`src/rtl/lsu_mem_access.sv`:
```
// lsu_mem_access: MEM-stage load/store unit.
// Issues a single data-bus request per load/store, sizes and positions store
// data with byte enables, formats load data (sign/zero extension) into a
// registered lData, flags misaligned accesses and holds the pipeline in stall
// until the bus acknowledges or the request times out.
//
// Ports:
//   clk, rst         clock, synchronous active-high reset
//   memRen, memWen   MEM-stage load / store strobes (both set = store)
//   funct3           access size/sign: 000 B, 001 H, 010 W, 100 BU, 101 HU
//   addr, sData      effective byte address, store source data
//   busReq/busWe/busAddr/busWData/busBe   data-bus request (held during REQ)
//   busAck, busRData single-cycle completion and read word
//   lData            formatted load result (registered)
//   stall            freeze upstream pipeline registers (combinational)
//   misalign         misaligned access flag (combinational)
//   accessFault      one-cycle pulse after a bus timeout
module lsu_mem_access #(
  parameter int unsigned BITWIDTH       = 32,
  parameter int unsigned TIMEOUT_CYCLES = 255
) (
  input  logic                clk,
  input  logic                rst,
  input  logic                memRen,
  input  logic                memWen,
  input  logic [2:0]          funct3,
  input  logic [BITWIDTH-1:0] addr,
  input  logic [BITWIDTH-1:0] sData,
  output logic                busReq,
  output logic                busWe,
  output logic [BITWIDTH-1:0] busAddr,
  output logic [BITWIDTH-1:0] busWData,
  output logic [3:0]          busBe,
  input  logic                busAck,
  input  logic [BITWIDTH-1:0] busRData,
  output logic [BITWIDTH-1:0] lData,
  output logic                stall,
  output logic                misalign,
  output logic                accessFault
);

  localparam int unsigned DW    = BITWIDTH;
  localparam int unsigned CNT_W = 16;
  localparam logic [CNT_W-1:0] CNT_LAST = CNT_W'(TIMEOUT_CYCLES - 1);

  typedef enum logic [1:0] {
    IDLE = 2'd0,
    REQ  = 2'd1,
    DONE = 2'd2
  } state_t;

  state_t           state, state_nxt;
  logic [CNT_W-1:0] cnt, cnt_nxt;
  logic [2:0]       f3_q, f3_nxt;
  logic [1:0]       off_q, off_nxt;
  logic [DW-1:0]    addr_q, addr_nxt;
  logic [DW-1:0]    wdata_q, wdata_nxt;
  logic [3:0]       be_q, be_nxt;
  logic             we_q, we_nxt;
  logic [DW-1:0]    ldata_q, ldata_nxt;
  logic             fault_q, fault_nxt;

  // Size decode: undefined encodings (011, 110, 111) fall through to word.
  logic access_c;
  logic size_b_c;
  logic size_h_c;
  logic size_w_c;
  logic misalign_c;
  logic go_c;

  always_comb begin
    access_c   = memRen | memWen;
    size_b_c   = (funct3[1:0] == 2'b00);
    size_h_c   = (funct3[1:0] == 2'b01);
    size_w_c   = ~size_b_c & ~size_h_c;
    misalign_c = access_c & ((size_h_c & addr[0]) | (size_w_c & (addr[1:0] != 2'b00)));
  end

  // Misalignment is only meaningful while a new access can be accepted.
  assign misalign = ~rst & (state == IDLE) & misalign_c;
  assign go_c     = ~rst & access_c & ~misalign;

  // DONE deliberately releases stall so the pipeline advances past this instr.
  assign stall = ~rst & (((state == IDLE) & go_c) | (state == REQ));

  // Store lane positioning and byte enables; loads always read the full word.
  logic [DW-1:0] st_wdata_c;
  logic [3:0]    st_be_c;

  always_comb begin
    st_wdata_c = sData;
    st_be_c    = 4'b1111;
    if (memWen) begin
      if (size_b_c) begin
        st_wdata_c = {4{sData[7:0]}};
        st_be_c    = 4'b0001 << addr[1:0];
      end else if (size_h_c) begin
        st_wdata_c = {2{sData[15:0]}};
        st_be_c    = addr[1] ? 4'b1100 : 4'b0011;
      end
    end
  end

  // Extract and extend the addressed byte/half from the returned word.
  function automatic logic [DW-1:0] fmt_load(input logic [DW-1:0] rd,
                                             input logic [2:0]    f3,
                                             input logic [1:0]    off);
    logic [7:0]  b;
    logic [15:0] h;
    logic [DW-1:0] res;
    case (off)
      2'd0:    b = rd[7:0];
      2'd1:    b = rd[15:8];
      2'd2:    b = rd[23:16];
      default: b = rd[31:24];
    endcase
    h = off[1] ? rd[31:16] : rd[15:0];
    case (f3)
      3'b000:  res = {{24{b[7]}}, b};
      3'b001:  res = {{16{h[15]}}, h};
      3'b100:  res = {24'd0, b};
      3'b101:  res = {16'd0, h};
      default: res = rd;
    endcase
    return res;
  endfunction

  // State and datapath registers.
  always_ff @(posedge clk) begin
    if (rst) begin
      state   <= IDLE;
      cnt     <= '0;
      f3_q    <= '0;
      off_q   <= '0;
      addr_q  <= '0;
      wdata_q <= '0;
      be_q    <= '0;
      we_q    <= 1'b0;
      ldata_q <= '0;
      fault_q <= 1'b0;
    end else begin
      state   <= state_nxt;
      cnt     <= cnt_nxt;
      f3_q    <= f3_nxt;
      off_q   <= off_nxt;
      addr_q  <= addr_nxt;
      wdata_q <= wdata_nxt;
      be_q    <= be_nxt;
      we_q    <= we_nxt;
      ldata_q <= ldata_nxt;
      fault_q <= fault_nxt;
    end
  end

  // Next-state and datapath update.
  always_comb begin
    state_nxt = state;
    cnt_nxt   = cnt;
    f3_nxt    = f3_q;
    off_nxt   = off_q;
    addr_nxt  = addr_q;
    wdata_nxt = wdata_q;
    be_nxt    = be_q;
    we_nxt    = we_q;
    ldata_nxt = ldata_q;
    fault_nxt = 1'b0;

    case (state)
      IDLE: begin
        if (go_c) begin
          addr_nxt  = {addr[DW-1:2], 2'b00};
          we_nxt    = memWen;
          be_nxt    = st_be_c;
          wdata_nxt = st_wdata_c;
          f3_nxt    = funct3;
          off_nxt   = addr[1:0];
          cnt_nxt   = '0;
          state_nxt = REQ;
        end
      end
      REQ: begin
        if (busAck) begin
          if (!we_q) ldata_nxt = fmt_load(busRData, f3_q, off_q);
          state_nxt = DONE;
        end else if (cnt == CNT_LAST) begin
          if (!we_q) ldata_nxt = '0;
          fault_nxt = 1'b1;
          state_nxt = DONE;
        end else begin
          cnt_nxt = cnt + CNT_W'(1);
        end
      end
      DONE: begin
        state_nxt = IDLE;
      end
      default: begin
        state_nxt = IDLE;
      end
    endcase
  end

  assign busReq      = (state == REQ);
  assign busWe       = we_q;
  assign busAddr     = addr_q;
  assign busWData    = wdata_q;
  assign busBe       = be_q;
  assign lData       = ldata_q;
  assign accessFault = fault_q;

endmodule

```
`config.mk`:
```
export PLATFORM = asap7
export DESIGN_NAME = lsu_mem_access
export DESIGN_NICKNAME = d
export VERILOG_FILES = /design/src/rtl/lsu_mem_access.sv
export SDC_FILE = /design/constraint.sdc
export NUM_CORES = 1
export LEC_CHECK = 0
export BUFFER_PORTS_ARGS = -buffer_cell BUFx2_ASAP7_75t_R
export CAP_MARGIN = 25
export CORE_AREA = 1 1 14.9 15.1
export CORNER = BC
export CTS_CLUSTER_DIAMETER = 30
export DETAILED_ROUTE_END_ITERATION = 10
export DIE_AREA = 0 0 15.9 16.1
export PLACE_DENSITY = 0.81
export SYNTH_ARGS = -nofsm -noshare
export SYNTH_HDL_FRONTEND = slang
export SYNTH_SLANG_ARGS = --single-unit
```
`constraint.sdc`:
```
# times in ps, capacitances in fF
create_clock -name clk -period 330 [get_ports clk]
set_clock_uncertainty 5 [all_clocks]
set_input_delay 49.5 -clock clk [delete_from_list [all_inputs] [get_ports clk]]
set_output_delay 49.5 -clock clk [all_outputs]
set_load 1 [all_outputs]
```
**Word level (Yosys, flattened, before mapping)**

Cells that the tools add are included.

- Flip-flop bits (word level): 123
- Input port bits: 104
- Output and inout port bits: 105
- Logic and storage cells: 78

- $add $sub $neg: 1
- Equality and inequality tests: 12
- Shifts and indexed selects: 1
- Multiplexer cells: 23
- Bitwise logic cells: 19
- Reductions and logical operators: 12

Operator list:

| kind | number |
|---|---|
| $mux 32 | 7 |
| $pmux 32 s4 | 1 |
| $mux 16 | 4 |
| $pmux 16 s2 | 1 |
| $pmux 8 s3 | 1 |
| $add 16x1->16 const B | 1 |
| $eq 16x8->1 const B | 1 |
| $mux 4 | 4 |
| $and 1x1->1 | 10 |
| $eq 2x1->1 const B | 3 |
| $eq 3x3->1 const B | 2 |
| $logic_not 2->1 | 3 |
| $mux 2 | 3 |
| $ne 2x2->1 const B | 3 |
| $not 1->1 | 6 |
| $reduce_bool 2->1 | 3 |
| $pmux 2 s2 | 1 |
| $reduce_and 2->1 | 2 |
| $reduce_and 4->1 | 1 |
| $shl 1x2->4 const A | 1 |
| $eq 3x1->1 const B | 1 |
| $logic_not 3->1 | 1 |
| $ne 3x1->1 const B | 1 |
| $or 1x1->1 | 3 |
| 4 further kinds | 4 |

**Longest topological paths before layout**

- Depth after elaboration: 12
- Depth in mapped cells: 7
- Mapped depth without buffers: 5

**Least setup slack after synthesis**

OpenSTA, ideal clock, no wires.

- Path kind: input-to-output
- Start point: input port rst
- End point: output port stall
- Data arrival time: 164.1 ps
- Slack: 111.4 ps
- Cell stages on the path: 5
- Cell sequence: BUFx2 OR4x1 NOR2x1 BUFx2 OR2x2

- Longest elaborated chain between the ends: 8
- Elaborated cells between the ends (all ways): 9
- Those cells by class: bitwise (9)

RTL lines:

| element | line | source |
|---|---|---|
| start, declared | 23 | `input logic rst,` |
| $not 1->1 (*) | 80, 81, 84 |  |
| $and 1x1->1 (2 in a row) | 80 | `assign misalign = ~rst & (state == IDLE) & misalign_c;` |
| $not 1->1 | 81 | `assign go_c = ~rst & access_c & ~misalign;` |
| $and 1x1->1 | 81 |  |
| $and 1x1->1 | 84 | `assign stall = ~rst & (((state == IDLE) & go_c) \| (state == REQ));` |
| $or 1x1->1 | 84 |  |
| $and 1x1->1 (*) | 84 |  |
| end, declared | 37 | `output logic stall,` |

Mark *: on every way between the ends. The rest lies on a longest branch, timed or not.

**Final worst setup path**

- Start point: register state[1]
- End point: output port misalign

- Longest elaborated chain between the ends: 3

RTL lines:

| element | line | source |
|---|---|---|
| start, declared | 52 | `state_t state, state_nxt;` |
| start signal, assigned | 142 | `state <= state_nxt;` |
| $logic_not 2->1 | 80 |  |
| $and 1x1->1 (2 in a row) | 80 |  |
| end, declared | 38 | `output logic misalign,` |

Every way passes these cells.

==> metrics.txt <==
CTS root buf=BUFx4; R2R Path End=lData[17]; Fmax=3410 MHz; slowest CP cell=DFFHQNx1; Nets=1070; Routed Antenna Nets=0; detailed-route via count=7704; Hold Crit Endpoint=state[1]; share of cells above drive strength 1=44.1%; DIE AREA=256 µm²; H-tree levels=4; Placeable Area=190 µm²; type of the worst setup path=reg2out; vias in the first global route=7145; Ant. Diodes=0; Crit path arrival time=239 ps; Area Overhead vs Synth=22.0%; max cap viols=0; GP Congestion=0.587; library cells used by synthesis=30; initial core utilization=49.5%; Rows=51; Post-synth top cells=INVx1 (150), DFFHQNx1 (123), OA211x2 (104); R2R depth=5; Yosys warnings=1; worst skew pair latency=61 ps; Placed Area=108 µm²; synth top area cells=DFFHQNx1 (38%), OA211x2 (13%), INVx1 (7.0%), OR3x1 (6.1%), BUFx2 (4.3%); total CTS buffers=17; fin crit share=88.9%; Seq/Total Area, Yosys=38.1%; I/O Buffers=206; slew margin rel.=55.4%; measured slew at the worst slew-check pin=143 ps; syn avg cell area=0.119 µm²; final WL=2230 µm; Final Max Tran Viols=0; min-delay src=busAck; setup bufs post-CTS=0; Worst-path clk slew=11 ps; R2R setup slack=68 ps; worst hold-check path type=in2reg; max incr delay on CP=50 ps; FF+latch count, synth=123; post_cts resized=0; 1st-pass router iterations=4; pin count of the biggest net entering global routing=62; FILL cells=1009; via density per instance=7.13; most frequent cell after synthesis=INVx1; CP Launch Type=flip-flop; final non-filler cell area=115 µm²; top_reg_cell synth=DFFHQNx1; cell leakage power=73.3 nW; CTS sink cnt=123; CP Max Fanout=46; gr ovfl total=0; first-pass GRT wire length=3480 µm; Setup crit end kind=output pin; asr flop ratio synth=0%; DRT iter0 DRCs=260; reg2reg start=off_q[1]; die width=15.9 µm; outcome=finished clean; CTS tree=done; Pwr Density=14700 nW/µm²; Mapped Area=94.2 µm²; Max VDD drop=0.00578 V; Min Clock Period, post-route=294 ps; Final setup viols=0; CTS Buffer Depth=2; leading area contributor after synthesis=DFFHQNx1; Mapped Cells=789; drt drc=0; TNS Setup=0 ps; Die H=16.1 µm; Synth top area share=38.1%; drt wl/cell=2.06 µm; WHS Path Cells=2; cells along the critical path=INVx1 > OR4x1 > BUFx3 > NOR2x1 > BUFx2; I/O Pins=209; GRT Overall Usage=10.5%; post-DP HPWL=1640 µm; Fin. Hold Viols=0; unrepaired setup endpoints after global routing=no; required time worst endpoint=276 ps
[cell families after synthesis]
| kind of cell | synth area share, % |
|---|---|
| simple gates | 21.9 |
| buf+inv | 12.5 |
| flops | 38.1 |
| compound gates | 27.5 |
| other cells | 0.0464 |
[how the worst max path moves through the flow]
| stage | cells past startpoint | slack, ps | to | start |
|---|---|---|---|---|
| detailed placement | 8 | 60 | cnt[8] | funct3[0] |
| global placement | 8 | 59 | cnt[8] | funct3[0] |
| floorplan | 5 | 111 | stall | rst |
| CTS | 5 | 47 | misalign | state[1] |
| finish | 5 | 36 | misalign | state[1] |
| global route | 5 | 34 | misalign | state[1] |
[flip-flops by register name, summed over array words and instances, names as in the netlist]
register / count
busAddr: 30
off_q: 2
f3_q: 3
cnt: 16
state: 2
lData: 32
accessFault: 1
busWData: 32
busWe: 1
busBe: 4
[layout make-up]
| class | instances | area [µm²] | share of cell area (%) |
|---|---|---|---|
| Multi-Input combinational cell | 452 | 46.6 | 40.5 |
| Tie cell | 2 | 0.0875 | 0.0761 |
| Sequential cell | 123 | 35.9 | 31.2 |
| Timing Repair Buffer | 220 | 16.4 | 14.2 |
| Clock buffer | 25 | 5.70 | 4.96 |
| Clock inverter | 7 | 0.875 | 0.761 |
| Tap cell | 102 | 2.97 | 2.59 |
| Inverter | 150 | 6.56 | 5.71 |
[placed cells by master (no fill, tap or decap), drive strengths merged, types with 10 or more instances in the layout]
cell type	Yosys	final
AND3	43	43
NAND2	35	35
AND2	35	35
OA211	104	104
BUF	63	245
NOR2	13	13
INV	150	156
AO32	13	13
DFFHQN	123	123
AO22	10	10
OAI22	25	25
OR3	67	67
OR2	17	17
OR4	13	13
OA21	21	21
AO21	25	25
OAI21	11	11
[critical path: cells and delay by family (launching register included)]
kind,cells,cell delay (ps)
simple gates,2,44
flops,1,50
buf+inv,3,59
[metrics by stage]
step	hold slack (ps)	utilization, %	total power, mW	instances	worst slack [ps]
floorplan	29.3	-	0.866	790	111
global placement	30.2	56.8	0.940	1045	59.4
detailed placement	30.4	56.8	0.941	1045	60.1
CTS	0.0921	60.3	1.69	1078	47.0
global route	0.412	60.4	1.73	1081	33.8
finish	2.17	60.4	1.69	1081	36.5
[layer usage]
layer,global-route usage (%),vias up,wire length (µm)
M2,23.0,3987,793
M5,2.74,0,75
M7,0,-,0
M1,-,3073,-
M3,19.7,547,1020
M4,6.07,97,339
M6,0,0,0
[power by group]
group	total [mW]	switching [mW]	internal, mW
logic	0.303	0.145	0.158
registers	0.623	0.0163	0.607
clock network	0.764	0.261	0.503
total	1.69	0.422	1.27
[what timing repair did]
item                                   CTS  global route
setup endpoints to repair                0             0
hold buffers                             1             3
endpoints found under the hold margin    1             3
Power figures use the tool's default switching activity.
